File: src/rtl/sprite_if.sv
// Pixel-path bundle between the timing generator / ROM side and the sprite renderer.
// The master side drives pixel, position and ROM data; the renderer returns ROM address and paint.
interface sprite_if #(
    parameter int WIDTH   = 40,
    parameter int COORD_W = 11,
    parameter int ADDR_W  = 7
);
    logic               frame_start;
    logic               pix_valid;
    logic [COORD_W-1:0] pix_x;
    logic [COORD_W-1:0] pix_y;
    logic [COORD_W-1:0] pos_x;
    logic [COORD_W-1:0] pos_y;
    logic               flip_h;
    logic               scale2x;
    logic               anim_en;
    logic [ADDR_W-1:0]  rom_addr;
    logic [WIDTH-1:0]   rom_data;
    logic               paint;
    logic               paint_valid;

    modport master (
        output frame_start, pix_valid, pix_x, pix_y, pos_x, pos_y,
               flip_h, scale2x, anim_en, rom_data,
        input  rom_addr, paint, paint_valid
    );

    modport slave (
        input  frame_start, pix_valid, pix_x, pix_y, pos_x, pos_y,
               flip_h, scale2x, anim_en, rom_data,
        output rom_addr, paint, paint_valid
    );
endinterface

File: src/rtl/sprite_renderer.sv
// Three-stage monochrome sprite renderer: hit test and ROM address, ROM read, bit select.
// Position/flip/scale are shadowed on frame_start; the animation frame advances every ANIM_DIV frames.
module sprite_renderer #(
    parameter int WIDTH    = 40,
    parameter int HEIGHT   = 24,
    parameter int FRAMES   = 4,
    parameter int COORD_W  = 11,
    parameter int ANIM_DIV = 8,
    parameter int ADDR_W   = $clog2(FRAMES*HEIGHT)
) (
    input logic clk,
    input logic rst,
    sprite_if.slave bus
);
    localparam int COL_W = (WIDTH > 1)    ? $clog2(WIDTH)    : 1;
    localparam int ROW_W = (HEIGHT > 1)   ? $clog2(HEIGHT)   : 1;
    localparam int FRM_W = (FRAMES > 1)   ? $clog2(FRAMES)   : 1;
    localparam int CNT_W = (ANIM_DIV > 1) ? $clog2(ANIM_DIV) : 1;

    localparam logic [COORD_W:0] EXT_W1 = (COORD_W+1)'(WIDTH);
    localparam logic [COORD_W:0] EXT_W2 = (COORD_W+1)'(2*WIDTH);
    localparam logic [COORD_W:0] EXT_H1 = (COORD_W+1)'(HEIGHT);
    localparam logic [COORD_W:0] EXT_H2 = (COORD_W+1)'(2*HEIGHT);
    localparam logic [ADDR_W-1:0] H_A   = ADDR_W'(HEIGHT);
    localparam logic [CNT_W-1:0] CNT_TC = CNT_W'(ANIM_DIV-1);
    localparam logic [FRM_W-1:0] FRM_TC = FRM_W'(FRAMES-1);
    localparam logic [COL_W-1:0] COL_MAX = COL_W'(WIDTH-1);

    logic [COORD_W-1:0] pos_x_q, pos_y_q;
    logic               flip_q, scale_q;
    logic [CNT_W-1:0]   cnt_q;
    logic [FRM_W-1:0]   frame_q;

    // stage 0 (combinational)
    logic [COORD_W:0]   dx, dy, dxs, dys, ext_w, ext_h;
    logic               hit0;
    logic [COL_W-1:0]   col0;
    logic [ROW_W-1:0]   row0;
    logic [ADDR_W-1:0]  addr0;

    // stage 1 / stage 2
    logic               v1, hit1, flip1;
    logic [COL_W-1:0]   col1;
    logic               v2, hit2, flip2;
    logic [COL_W-1:0]   col2;
    logic [ADDR_W-1:0]  rom_addr_q;
    logic               paint_q, paint_valid_q;

    logic [COL_W-1:0]   bit_idx;
    logic               bit_val;

    always_ff @(posedge clk or posedge rst) begin
        if (rst) begin
            pos_x_q <= '0;
            pos_y_q <= '0;
            flip_q  <= 1'b0;
            scale_q <= 1'b0;
        end else if (bus.frame_start) begin
            pos_x_q <= bus.pos_x;
            pos_y_q <= bus.pos_y;
            flip_q  <= bus.flip_h;
            scale_q <= bus.scale2x;
        end
    end

    // Counter sits at zero whenever animation is off, so re-enabling restarts a full ANIM_DIV period.
    always_ff @(posedge clk or posedge rst) begin
        if (rst) begin
            cnt_q   <= '0;
            frame_q <= '0;
        end else if (!bus.anim_en) begin
            cnt_q <= '0;
        end else if (bus.frame_start) begin
            if (cnt_q == CNT_TC) begin
                cnt_q   <= '0;
                frame_q <= (frame_q == FRM_TC) ? '0 : frame_q + 1'b1;
            end else begin
                cnt_q <= cnt_q + 1'b1;
            end
        end
    end

    always_comb begin
        dx    = {1'b0, bus.pix_x} - {1'b0, pos_x_q};
        dy    = {1'b0, bus.pix_y} - {1'b0, pos_y_q};
        dxs   = scale_q ? (dx >> 1) : dx;
        dys   = scale_q ? (dy >> 1) : dy;
        ext_w = scale_q ? EXT_W2 : EXT_W1;
        ext_h = scale_q ? EXT_H2 : EXT_H1;
        // Sign bit set means the pixel is left of / above the sprite: no wrap-around hits.
        hit0  = bus.pix_valid && !dx[COORD_W] && !dy[COORD_W] && (dx < ext_w) && (dy < ext_h);
        col0  = hit0 ? COL_W'(dxs) : '0;
        row0  = hit0 ? ROW_W'(dys) : '0;
        addr0 = ADDR_W'(frame_q) * H_A + ADDR_W'(row0);
    end

    always_ff @(posedge clk or posedge rst) begin
        if (rst) begin
            rom_addr_q <= '0;
            v1    <= 1'b0;
            hit1  <= 1'b0;
            flip1 <= 1'b0;
            col1  <= '0;
            v2    <= 1'b0;
            hit2  <= 1'b0;
            flip2 <= 1'b0;
            col2  <= '0;
        end else begin
            rom_addr_q <= addr0;
            v1    <= bus.pix_valid;
            hit1  <= hit0;
            flip1 <= flip_q;
            col1  <= col0;
            v2    <= v1;
            hit2  <= hit1;
            flip2 <= flip1;
            col2  <= col1;
        end
    end

    // Bitmap MSB is the leftmost column; mirroring reads from the LSB side instead.
    always_comb begin
        bit_idx = flip2 ? col2 : (COL_MAX - col2);
        bit_val = bus.rom_data[bit_idx];
    end

    always_ff @(posedge clk or posedge rst) begin
        if (rst) begin
            paint_q       <= 1'b0;
            paint_valid_q <= 1'b0;
        end else begin
            paint_q       <= hit2 & bit_val;
            paint_valid_q <= v2;
        end
    end

    assign bus.rom_addr    = rom_addr_q;
    assign bus.paint       = paint_q;
    assign bus.paint_valid = paint_valid_q;

endmodule

File: src/flat_wrapper.sv
// flat-port wrapper written by rule: the top's interface ports become plain ports
module sprite_renderer_flat 
#(
    parameter int WIDTH    = 40,
    parameter int HEIGHT   = 24,
    parameter int FRAMES   = 4,
    parameter int COORD_W  = 11,
    parameter int ANIM_DIV = 8,
    parameter int ADDR_W   = $clog2(FRAMES*HEIGHT)
)
  (clk, rst, bus_frame_start, bus_pix_valid, bus_pix_x, bus_pix_y, bus_pos_x, bus_pos_y, bus_flip_h, bus_scale2x, bus_anim_en, bus_rom_data, bus_rom_addr, bus_paint, bus_paint_valid);
  sprite_if #(.WIDTH(WIDTH), .COORD_W(COORD_W), .ADDR_W(ADDR_W)) bus_i ();
  input logic clk;
  input logic rst;
  input wire logic [$bits(bus_i.frame_start)-1:0] bus_frame_start;
  input wire logic [$bits(bus_i.pix_valid)-1:0] bus_pix_valid;
  input wire logic [$bits(bus_i.pix_x)-1:0] bus_pix_x;
  input wire logic [$bits(bus_i.pix_y)-1:0] bus_pix_y;
  input wire logic [$bits(bus_i.pos_x)-1:0] bus_pos_x;
  input wire logic [$bits(bus_i.pos_y)-1:0] bus_pos_y;
  input wire logic [$bits(bus_i.flip_h)-1:0] bus_flip_h;
  input wire logic [$bits(bus_i.scale2x)-1:0] bus_scale2x;
  input wire logic [$bits(bus_i.anim_en)-1:0] bus_anim_en;
  input wire logic [$bits(bus_i.rom_data)-1:0] bus_rom_data;
  output wire logic [$bits(bus_i.rom_addr)-1:0] bus_rom_addr;
  output wire logic [$bits(bus_i.paint)-1:0] bus_paint;
  output wire logic [$bits(bus_i.paint_valid)-1:0] bus_paint_valid;
  assign bus_i.frame_start = bus_frame_start;
  assign bus_i.pix_valid = bus_pix_valid;
  assign bus_i.pix_x = bus_pix_x;
  assign bus_i.pix_y = bus_pix_y;
  assign bus_i.pos_x = bus_pos_x;
  assign bus_i.pos_y = bus_pos_y;
  assign bus_i.flip_h = bus_flip_h;
  assign bus_i.scale2x = bus_scale2x;
  assign bus_i.anim_en = bus_anim_en;
  assign bus_i.rom_data = bus_rom_data;
  assign bus_rom_addr = bus_i.rom_addr;
  assign bus_paint = bus_i.paint;
  assign bus_paint_valid = bus_i.paint_valid;
  sprite_renderer #(.WIDTH(WIDTH), .HEIGHT(HEIGHT), .FRAMES(FRAMES), .COORD_W(COORD_W), .ANIM_DIV(ANIM_DIV), .ADDR_W(ADDR_W)) u_core (.clk(clk), .rst(rst), .bus(bus_i));
endmodule
File: config.mk
export PLATFORM = ihp-sg13g2
export DESIGN_NAME = sprite_renderer_flat
export DESIGN_NICKNAME = d
export VERILOG_FILES = /design/src/rtl/sprite_if.sv /design/src/rtl/sprite_renderer.sv /design/src/flat_wrapper.sv
export SDC_FILE = /design/constraint.sdc
export NUM_CORES = 1
export LEC_CHECK = 0
export ABC_AREA = 1
export ABC_CLOCK_PERIOD_IN_PS = 2600
export BUFFER_PORTS_ARGS = -buffer_cell sg13g2_buf_2
export CAP_MARGIN = 30
export CELL_PAD_IN_SITES_DETAIL_PLACEMENT = 1
export CELL_PAD_IN_SITES_GLOBAL_PLACEMENT = 1
export CORE_MARGIN = 35
export CORE_UTILIZATION = 37
export CTS_BUF_LIST = sg13g2_buf_8
export DETAILED_ROUTE_END_ITERATION = 8
export PLACE_DENSITY = 0.82
export SLEW_MARGIN = 20
export SYNTH_ARGS = -nofsm -noshare
export SYNTH_HDL_FRONTEND = slang
export SYNTH_SLANG_ARGS = --single-unit
File: constraint.sdc
create_clock -name clk -period 2.6 [get_ports clk]
set_clock_uncertainty 0.1 [all_clocks]
set_input_delay 0.52 -clock clk [delete_from_list [all_inputs] [get_ports clk]]
set_output_delay 0.52 -clock clk [all_outputs]
set_load 0.005 [all_outputs]
==> impl_metrics.env, run 1 <==
export IMPL_status="finished clean"
export IMPL_finish_stage_setup_viols=0
export IMPL_yosys_cell_types_count=28
export IMPL_grt_antenna_before_repair=0
export IMPL_critPathCaptureType="register"
export IMPL_drv_fanout=0
export IMPL_postLayoutSetupSlackWorst_ps=375
export IMPL_critPathMaxStageDelay_ps=160
export IMPL_cellLeakagePower_nw=518
export IMPL_timing_final_hold_violations=0
export IMPL_final_net_count=672
export IMPL_synth_seq_area_share_pct=43.9
export IMPL_totalNegativeSetupSlack_ps=0
export IMPL_dp_hpwl_um=13000
export IMPL_gp_congestion=0.582
export IMPL_syn_mean_instance_area_um2=13.6
export IMPL_cts_setup_buffers=0
export IMPL_grt_setup_unrepaired="false"
export IMPL_drive_above_1_share_pct=23.8
export IMPL_critical_path_cell_by_cell="buf_2 > nor2_2 > o21ai_1 > nand2_2 > nand2_2 > nand2_2 > nand2_2 > nand2b_2 > nand2_2 > nand3_1 > nand2_2 > nand3_1 > nand2_1 > nor2b_2 > nand3_1 > nor2b_2 > nand3_1 > nor2_2 > nand3_1 > nor2b_1"
export IMPL_die_width_um=200
export IMPL_min_path_type="reg2reg"
export IMPL_worst_hold_slack_ps=92.3
export IMPL_synth_nets=551
export IMPL_fp_dieH_um=200
export IMPL_route_final_wire_length_um=15000
export IMPL_cts_root_to_sink_buffers=2
export IMPL_cp_arrival_ps=2180
export IMPL_postCtsHoldBufs=0
export IMPL_critical_path_top_cell_by_count="sg13g2_nand2_2"
export IMPL_timing_critical_path_to="u_core.bus.rom_addr[4]$_DFF_PP0_"
export IMPL_clock_sinks=56
export IMPL_grt_use_total_pct=4.92
export IMPL_clock_tree_htree_level_count=3
export IMPL_vias=3137
export IMPL_maxCapViolations=0
export IMPL_yosys_warnings=1
export IMPL_pre_cts_ws_ps=188
export IMPL_route_detailed_vias_per_inst=5.42
export IMPL_tap_cells=0
export IMPL_mostFrequentLayoutCell="sg13g2_buf_2"
export IMPL_ff2ff_setup_slack_ps=560
export IMPL_report_final_slew_viol_count=0
export IMPL_synthToLayoutAreaGrowth_pct=19.1
export IMPL_worstMarginPinSlew_ps=271
export IMPL_vdd_drop_max_mv=2.84
export IMPL_critPathLaunch="bus_pix_y[0]"
export IMPL_timing_max_slew_rel_slack_pct=89.2
export IMPL_place_port_buffers=99
export IMPL_grt_first_pass_wirelength_um=22100
export IMPL_critical_path_class="in2reg"
export IMPL_design_die_area_um2=40000
export IMPL_rows=33
export IMPL_crit_path_top_delay_cell="sg13g2_nand3_1"
export IMPL_drt_drc_violations_left=0
export IMPL_maxClockFrequency_ghz=0.450
export IMPL_worstPathMaxFanout=4
export IMPL_synth_ff_latch_count=56
export IMPL_cts_repair_resize_count=0
export IMPL_drt_pass1_iter_count=4
export IMPL_cts_root_buf="sg13g2_buf_8"
export IMPL_post_synthesis_instance_total=460
export IMPL_r2r_end="u_core.bus.rom_addr[4]$_DFF_PP0_"
export IMPL_cellPowerDensity_nw_per_um2=276
export IMPL_detail_route_iter0_violations=117
export IMPL_grt_pass1_vias=3422
export IMPL_final_seq_area_um2=2740
export IMPL_final_min_period_over_clock_period_pct=85.6
export IMPL_filler_cell_count=1206
export IMPL_initial_core_util_pct=38.7
export IMPL_grt_start_max_net_pins=9
export IMPL_clk_latency_ps=180
export IMPL_routed_wire_length_per_instance_um=25.9
export IMPL_r2r_cells=20
export IMPL_synthesis_area_um2=6260
export IMPL_multiInputGateArea_um2=3050
export IMPL_critical_path_required_ps=2560
export IMPL_layout_min_cycle_time_ps=2220
export IMPL_timing_critical_path_from_type="input port"
export IMPL_core_area_um2=16200
export IMPL_num_io_pins=100
export IMPL_prevailing_post_synth_register_cell="sg13g2_dfrbpq_1"
export IMPL_grt_overflow=0
export IMPL_cts_buffers_inserted=9
export IMPL_worst_r2r_startpoint="u_core.pos_y_q[0]$_DFFE_PP0P_"
export IMPL_final_cell_mix="sg13g2_buf_2, sg13g2_nand2_1, sg13g2_inv_1"
export IMPL_drtAntennaViolNets=0
export IMPL_cts_clk_slew_worst_paths_ps=30
export IMPL_cts_tree="done"
export IMPL_antenna_diode_count=0
-- layer usage --
metal   up-vias  routed length (µm)  global-route usage (%)
Metal1     1743                   -                       -
Metal5        -                   0                       0
Metal4        0                 130                       0
Metal2     1369                7500                    11.2
Metal3       25                7360                    8.70
-- cells by family (layout without fill, tap and decap cells) --
kind of cell	count (synthesis)	count (layout)	share of synthesized area, %
compound gates	81	81	12.1
xor+xnor	28	28	6.50
buf+inv	77	196	7.34
flops	56	56	43.9
mux	4	4	1.16
simple gates	214	214	29.0
-- power breakdown --
part | internal (mW) | total, mW | switching [mW]
clock | 0.255 | 0.452 | 0.196
combinational | 0.166 | 0.380 | 0.214
sequential | 1.21 | 1.22 | 0.0187
total | 1.63 | 2.06 | 0.429
-- critical path: cells and delay by family --
| kind | cells | cell delay, ps |
|---|---|---|
| buffers and inverters | 1 | 60 |
| AO/OA/AOI/OAI | 1 | 150 |
| AND/OR/NAND/NOR | 18 | 1440 |
-- layout make-up --
class / count / area share [%]
inverters: 63 / 4.80
flip-flops and latches: 56 / 36.8
clock buffers: 9 / 2.85
multi-input cells: 327 / 41.0
repair buffers: 124 / 14.5
-- flip-flops by register name (all words and copies together), names as in the netlist --
register                cells
u_core.pos_x_q             11
u_core.pos_y_q             11
u_core.bus.rom_addr         7
u_core.col1                 6
u_core.col2                 6
u_core.cnt_q                3
u_core.frame_q              2
u_core.bus.paint            1
u_core.bus.paint_valid      1
u_core.flip1                1
u_core.flip2                1
u_core.flip_q               1
u_core.hit1                 1
u_core.hit2                 1
u_core.scale_q              1
u_core.v1                   1
u_core.v2                   1
-- synthesized netlist by cell type, drive strengths merged (3+ instances only) --
cell | instances | share of area (%)
a21oi | 25 | 3.7
a22oi | 3 | 0.52
buf | 14 | 1.6
dfrbpq | 56 | 44
inv | 63 | 5.7
mux2 | 4 | 1.2
nand2 | 96 | 12
nand2b | 26 | 3.9
nand3 | 32 | 4.6
nand3b | 4 | 0.81
nor2 | 34 | 4.2
nor2b | 15 | 2.3
nor3 | 3 | 0.44
o21ai | 50 | 7.3
xnor2 | 20 | 4.6
xor2 | 8 | 1.9
-- worst min-delay path by stage --
stage / slack, ps / depth (start not counted) / end / from
floorplan: 80 / 0 / u_core.bus.paint_valid$_DFF_PP0_ / u_core.v2$_DFF_PP0_
global placement: 80 / 0 / u_core.col2[5]$_DFF_PP0_ / u_core.col1[5]$_DFF_PP0_
detailed placement: 80 / 0 / u_core.hit2$_DFF_PP0_ / u_core.hit1$_DFF_PP0_
CTS: 90 / 0 / u_core.hit2$_DFF_PP0_ / u_core.hit1$_DFF_PP0_
global route: 90 / 0 / u_core.hit2$_DFF_PP0_ / u_core.hit1$_DFF_PP0_
finish: 90 / 0 / u_core.hit2$_DFF_PP0_ / u_core.hit1$_DFF_PP0_
-- metrics by stage --
stage / power [mW] / instances / utilization, % / instance area [µm²]
after floorplan: 1.49 / 460 / - / 6260
after global placement: 1.60 / 570 / 44.8 / 7240
after detailed placement: 1.62 / 570 / 44.8 / 7240
after CTS: 2.07 / 579 / 46.1 / 7450
after global routing: 2.15 / 579 / 46.1 / 7450
final: 2.06 / 579 / 46.1 / 7450
Note: power is estimated with default switching activity, not from simulation.
==> run 2: changes to the inputs <==
--- a/config.mk
+++ b/config.mk
@@ -12,10 +12,10 @@
 export CELL_PAD_IN_SITES_DETAIL_PLACEMENT = 1
 export CELL_PAD_IN_SITES_GLOBAL_PLACEMENT = 1
 export CORE_MARGIN = 35
-export CORE_UTILIZATION = 37
+export CORE_UTILIZATION = 42
 export CTS_BUF_LIST = sg13g2_buf_8
 export DETAILED_ROUTE_END_ITERATION = 8
-export PLACE_DENSITY = 0.82
+export PLACE_DENSITY = 0.91
 export SLEW_MARGIN = 20
 export SYNTH_ARGS = -nofsm -noshare
 export SYNTH_HDL_FRONTEND = slang
==> impl_metrics.env, run 2 (synthesized netlist as in run 1, its figures left out) <==
export IMPL_status="finished clean"
export IMPL_worst_r2r_startpoint="u_core.pos_y_q[0]$_DFFE_PP0P_"
export IMPL_postCtsHoldBufs=0
export IMPL_clk_latency_ps=170
export IMPL_place_area_um2=7230
export IMPL_layout_cell_area_non_filler_um2=7450
export IMPL_dp_hpwl_um=13200
export IMPL_rows=31
export IMPL_final_net_count=672
export IMPL_grt_use_total_pct=5.51
export IMPL_grt_first_pass_wirelength_um=23000
export IMPL_final_seq_area_um2=2740
export IMPL_min_delay_start="u_core.flip1$_DFF_PP0_"
export IMPL_min_path_type="reg2reg"
export IMPL_clock_tree_htree_level_count=3
export IMPL_routed_wire_length_per_instance_um=26.6
export IMPL_design_die_area_um2=36900
export IMPL_die_width_um=192
export IMPL_hold_path_end="u_core.flip2$_DFF_PP0_"
export IMPL_cts_root_buf="sg13g2_buf_8"
export IMPL_r2r_end="u_core.bus.rom_addr[5]$_DFF_PP0_"
export IMPL_worst_path_dominant_cell_family="simple AND/OR/NAND/NOR gates"
export IMPL_vdd_drop_max_mv=3.02
export IMPL_timing_final_hold_violations=0
export IMPL_multiInputGateArea_um2=3050
export IMPL_detail_route_iter0_violations=120
export IMPL_drt_drc_violations_left=0
export IMPL_critical_path_top_cell_by_count="sg13g2_nand2_2"
export IMPL_critical_path_class="in2reg"
export IMPL_critical_path_required_ps=2540
export IMPL_clock_sinks=56
export IMPL_finish_stage_setup_viols=0
export IMPL_maxClockFrequency_ghz=0.431
export IMPL_synthToLayoutAreaGrowth_pct=19.0
export IMPL_critPathCaptureType="register"
export IMPL_critical_path_cell_by_cell="buf_2 > nor2_2 > o21ai_1 > nand2_2 > nand2_2 > nand2_2 > nand2_2 > nand2b_2 > nand2_2 > nand3_1 > nand2_2 > nand3_1 > nand2_1 > nor2b_2 > nand3_1 > nor2b_2 > nand3_1 > nor2_2 > nand3_1 > a21oi_1"
export IMPL_final_cell_mix="sg13g2_buf_2, sg13g2_nand2_1, sg13g2_inv_1"
export IMPL_grt_antenna_before_repair=0
export IMPL_cellPowerDensity_nw_per_um2=276
export IMPL_mostFrequentLayoutCell="sg13g2_buf_2"
export IMPL_cp_buffers_inverters=1
export IMPL_drv_fanout=0
export IMPL_cts_clk_slew_worst_paths_ps=30
export IMPL_cts_tree="done"
export IMPL_layout_min_cycle_time_ps=2320
export IMPL_critical_path_cell_count=20
export IMPL_route_final_wire_length_um=15400
export IMPL_drt_pass1_iter_count=6
export IMPL_critPathMaxStageDelay_ps=160
export IMPL_tap_cells=0
export IMPL_timing_max_slew_rel_slack_pct=89.6
export IMPL_totalNegativeSetupSlack_ps=0
export IMPL_num_io_pins=100
export IMPL_initial_core_util_pct=43.8
export IMPL_filler_cell_count=1090
export IMPL_cp_arrival_ps=2260
export IMPL_power_mw=2.06
export IMPL_grt_overflow=0
export IMPL_grt_setup_unrepaired="false"
export IMPL_route_detailed_vias_per_inst=5.52
export IMPL_drive_above_1_share_pct=23.7
export IMPL_vias=3197
export IMPL_grt_start_max_net_pins=9
export IMPL_cts_buffers_inserted=9
export IMPL_fp_dieH_um=192
export IMPL_place_port_buffers=99
export IMPL_crit_path_top_delay_cell="sg13g2_o21ai_1"
export IMPL_cts_setup_buffers=0
export IMPL_antenna_diode_count=0
export IMPL_cellLeakagePower_nw=397
export IMPL_ff2ff_setup_slack_ps=480
export IMPL_final_min_period_over_clock_period_pct=89.2
export IMPL_report_final_slew_viol_count=0
export IMPL_gp_congestion=0.592
export IMPL_timing_critical_path_from_type="input port"
export IMPL_cts_root_to_sink_buffers=2
export IMPL_grt_pass1_vias=3414
export IMPL_worstPathMaxFanout=4
export IMPL_drtAntennaViolNets=0
export IMPL_cts_repair_resize_count=0
export IMPL_worstMarginPinSlew_ps=261
export IMPL_maxCapViolations=0
export IMPL_r2r_cells=20
export IMPL_hold_path_depth=0
export IMPL_core_area_um2=14300
## run 2: cell types whose count changed in the layout (fill, tap and decap cells not counted)
cell | previous run | this run
sg13g2_buf_1 | 24 | 25
sg13g2_buf_2 | 100 | 99
## run 2: through the flow
step | util, % | std cells | hold WS, ps | setup slack, ps
floorplan | - | 460 | 83.6 | 496
global placement | 50.6 | 570 | 84.6 | 290
detailed placement | 50.6 | 570 | 84.8 | 153
CTS | 52.1 | 579 | 93.1 | 296
global route | 52.1 | 579 | 96.2 | 71.5
finish | 52.1 | 579 | 93.1 | 282
## run 2: worst register-to-register path, stage delays in order, from the launching register on
cell	delay, ps
sg13g2_dfrbpq_1	190
sg13g2_inv_4	30
sg13g2_nor2_2	40
sg13g2_o21ai_1	160
sg13g2_nand2_2	70
sg13g2_nand2_2	50
sg13g2_nand2_2	60
sg13g2_nand2_2	50
sg13g2_nand2b_2	50
sg13g2_nand2_2	40
sg13g2_nand3_1	80
sg13g2_nand2_2	50
sg13g2_nand3_1	150
sg13g2_nand2_1	90
sg13g2_nor2b_2	110
sg13g2_nand3_1	100
sg13g2_nor2b_2	110
sg13g2_nand3_1	160
sg13g2_nor2_2	100
sg13g2_nand3_1	120
sg13g2_a21oi_1	100
## run 2: per-layer routing
| layer | share of wire, % | vias up | global-route usage, % | routed length, µm |
|---|---|---|---|---|
| Metal5 | 0 | - | 0 | 0 |
| Metal4 | 1.0 | 0 | 0 | 154 |
| Metal3 | 48 | 22 | 9.33 | 7440 |
| Metal2 | 51 | 1430 | 13.1 | 7800 |
| Metal1 | - | 1745 | - | - |
## run 2: power breakdown
group / switching, mW / internal [mW]
registers: 0.0198 / 1.21
logic: 0.217 / 0.166
clock network: 0.193 / 0.255
## run 2: worst max path at each step
stage / slack, ps / endpoint / startpoint
global route: 70 / u_core.bus.rom_addr[5]$_DFF_PP0_ / bus_pix_y[0]
detailed placement: 150 / u_core.bus.rom_addr[4]$_DFF_PP0_ / bus_pix_y[0]
global placement: 290 / u_core.bus.rom_addr[0]$_DFF_PP0_ / bus_pix_y[0]
finish: 280 / u_core.bus.rom_addr[5]$_DFF_PP0_ / bus_pix_y[0]
floorplan: 500 / u_core.bus.rom_addr[4]$_DFF_PP0_ / bus_pix_y[0]
CTS: 300 / u_core.bus.rom_addr[5]$_DFF_PP0_ / bus_pix_y[0]
## run 2: area by class of cell
type	count	area share, %
repair buffers	124	14.5
multi-input cells	327	41.0
flip-flops and latches	56	36.8
inverters	63	4.80
clock buffers	9	2.85
==> run 3: changes to the inputs <==
--- a/config.mk
+++ b/config.mk
@@ -6,7 +6,7 @@
 export NUM_CORES = 1
 export LEC_CHECK = 0
 export ABC_AREA = 1
-export ABC_CLOCK_PERIOD_IN_PS = 2600
+export ABC_CLOCK_PERIOD_IN_PS = 2500
 export BUFFER_PORTS_ARGS = -buffer_cell sg13g2_buf_2
 export CAP_MARGIN = 30
 export CELL_PAD_IN_SITES_DETAIL_PLACEMENT = 1
==> constraint.sdc (replaced) <==
create_clock -name clk -period 2.5 [get_ports clk]
set_clock_uncertainty 0.1 [all_clocks]
set_input_delay 0.5 -clock clk [delete_from_list [all_inputs] [get_ports clk]]
set_output_delay 0.5 -clock clk [all_outputs]
set_load 0.005 [all_outputs]
==> impl_metrics.env, run 3 (synthesized netlist as in run 1, its figures left out) <==
export IMPL_drtAntennaViolNets=0
export IMPL_dpl_cell_count=573
export IMPL_totalNegativeSetupSlack_ps=0
export IMPL_layout_min_cycle_time_ps=2240
export IMPL_use_metal2_pct=12.5
export IMPL_vias=3162
export IMPL_cts_root_buf="sg13g2_buf_8"
export IMPL_critical_path_required_ps=2450
export IMPL_final_min_period_over_clock_period_pct=89.7
export IMPL_mostFrequentLayoutCell="sg13g2_buf_2"
export IMPL_final_util_pct=52.3
export IMPL_switchingPower_mw=0.445
export IMPL_critical_path_class="in2reg"
export IMPL_route_detailed_vias_per_inst=5.43
export IMPL_design_die_area_um2=36900
export IMPL_cp_buffers_inverters=1
export IMPL_maxCapViolations=0
export IMPL_grt_start_max_net_pins=9
export IMPL_worst_hold_slack_ps=92.6
export IMPL_drive_above_1_share_pct=23.5
export IMPL_antenna_diode_count=0
export IMPL_timing_final_hold_violations=0
export IMPL_final_cell_mix="sg13g2_buf_2, sg13g2_nand2_1, sg13g2_inv_1"
export IMPL_grt_setup_unrepaired="false"
export IMPL_critical_path_cell_by_cell="buf_2 > nor2_2 > o21ai_1 > nand2_1 > nand2_2 > nand2_1 > nand2_2 > nand2_2 > nand2_2 > nand2_2 > nand2_2 > nand2_1 > nand2_2 > nand2_2 > nand2_2 > nand2_1 > nand2_1 > nand2_1 > nor2b_2 > nand3_1 > nand2_2 > nand3_1 > a21oi_1"
export IMPL_clock_tree_htree_level_count=3
export IMPL_die_width_um=192
export IMPL_crit_path_top_delay_cell="sg13g2_nand3_1"
export IMPL_worstMarginPinSlew_ps=259
export IMPL_groute_layer_metal4_usage_pct=0.250
export IMPL_power_report_internal_total_mw=1.69
export IMPL_stdcell_count=582
export IMPL_core_area_um2=14300
export IMPL_grt_overflow=0
export IMPL_power_mw=2.14
export IMPL_detail_route_iter0_violations=99
export IMPL_timing_critical_path_from_type="input port"
export IMPL_worst_path_dominant_cell_family="simple AND/OR/NAND/NOR gates"
export IMPL_vdd_drop_max_mv=3.80
export IMPL_cts_clk_slew_worst_paths_ps=30
export IMPL_routed_wire_length_per_instance_um=26.1
export IMPL_cts_root_to_sink_buffers=2
export IMPL_tap_cells=0
export IMPL_cellPowerDensity_nw_per_um2=286
export IMPL_filler_cell_count=1093
export IMPL_timing_max_slew_rel_slack_pct=89.7
export IMPL_drv_fanout=0
export IMPL_report_final_slew_viol_count=0
export IMPL_dp_hpwl_um=13200
export IMPL_drt_drc_violations_left=0
export IMPL_gp_congestion=0.591
export IMPL_worstPathMaxFanout=4
export IMPL_clkPwrFrac_pct=21.8
export IMPL_num_io_pins=100
export IMPL_gr_max_usage_layer="Metal2"
export IMPL_clock_sinks=56
export IMPL_initial_core_util_pct=43.8
export IMPL_cts_tree="done"
export IMPL_cts_repair_resize_count=0
export IMPL_grt_metal3_usage_pct=9.66
export IMPL_rows=31
export IMPL_cellLeakagePower_nw=395
export IMPL_maxClockFrequency_ghz=0.446
export IMPL_place_port_buffers=99
export IMPL_switching_share_of_total_power_pct=20.8
export IMPL_min_path_type="reg2reg"
export IMPL_final_net_count=675
export IMPL_finish_stage_setup_viols=0
export IMPL_clk_latency_ps=170
export IMPL_final_seq_area_um2=2740
export IMPL_seqPwrFrac_pct=59.6
export IMPL_synthToLayoutAreaGrowth_pct=19.4
export IMPL_cp_arrival_ps=2190
export IMPL_critPathMaxStageDelay_ps=180
export IMPL_cts_setup_buffers=0
export IMPL_grt_first_pass_wirelength_um=22900
export IMPL_grt_use_total_pct=5.52
export IMPL_route_final_wire_length_um=15200
export IMPL_critical_path_top_cell_by_count="sg13g2_nand2_2"
export IMPL_grt_antenna_before_repair=0
export IMPL_grt_pass1_vias=3443
export IMPL_critPathCaptureType="register"
export IMPL_multiInputGateArea_um2=3050
export IMPL_postCtsHoldBufs=0
export IMPL_drt_pass1_iter_count=4
export IMPL_fp_dieH_um=192
export IMPL_status="finished clean"
export IMPL_power_frac_comb_pct=18.6
export IMPL_cts_buffers_inserted=9
## run 3: cell types whose count changed in the layout (fill, tap and decap cells not counted), sizes merged
cell  change
buf       +3
## run 3: final cells by class
class	instances	share of cell area, %
multi-input combinational	327	40.9
timing repair buffer	127	14.7
clock buffer	9	2.84
sequential	56	36.7
inverter	63	4.79
## run 3: per-layer routing
metal	wire length, µm	vias up
Metal2	7470	1388
Metal1	-	1752
Metal3	7500	22
Metal5	0	-
Metal4	219	0
## run 3: per-stage QoR
| step | worst slack, ps | cell area [µm²] |
|---|---|---|
| after floorplan | 416 | 6260 |
| after global placement | 217 | 7260 |
| after detailed placement | 80.7 | 7260 |
| after CTS | 259 | 7470 |
| after global routing | 22.5 | 7470 |
| final | 257 | 7470 |
## run 3: worst paths after layout
check | from | endpoint | slack (ps) | cells past startpoint
min in group asynchronous | rst | u_core.flip_q$_DFFE_PP0P_ | 530 | 2
max in group asynchronous | rst | u_core.pos_x_q[6]$_DFFE_PP0P_ | 1230 | 4
worst min-delay path | u_core.hit1$_DFF_PP0_ | u_core.hit2$_DFF_PP0_ | 90 | 0
worst max register to register | u_core.pos_y_q[0]$_DFFE_PP0P_ | u_core.bus.rom_addr[5]$_DFF_PP0_ | 440 | 20
worst max-delay path | bus_pix_x[0] | u_core.bus.rom_addr[5]$_DFF_PP0_ | 260 | 23
worst min register to register | u_core.hit1$_DFF_PP0_ | u_core.hit2$_DFF_PP0_ | 90 | 0
## run 3: power groups by stage
stage	sequential, mW	combinational [mW]	clock (mW)
floorplan	1.28	0.275	0
global placement	1.28	0.377	0
detailed placement	1.28	0.397	0
CTS	1.27	0.399	0.480
global route	1.28	0.447	0.509
finish	1.27	0.397	0.467
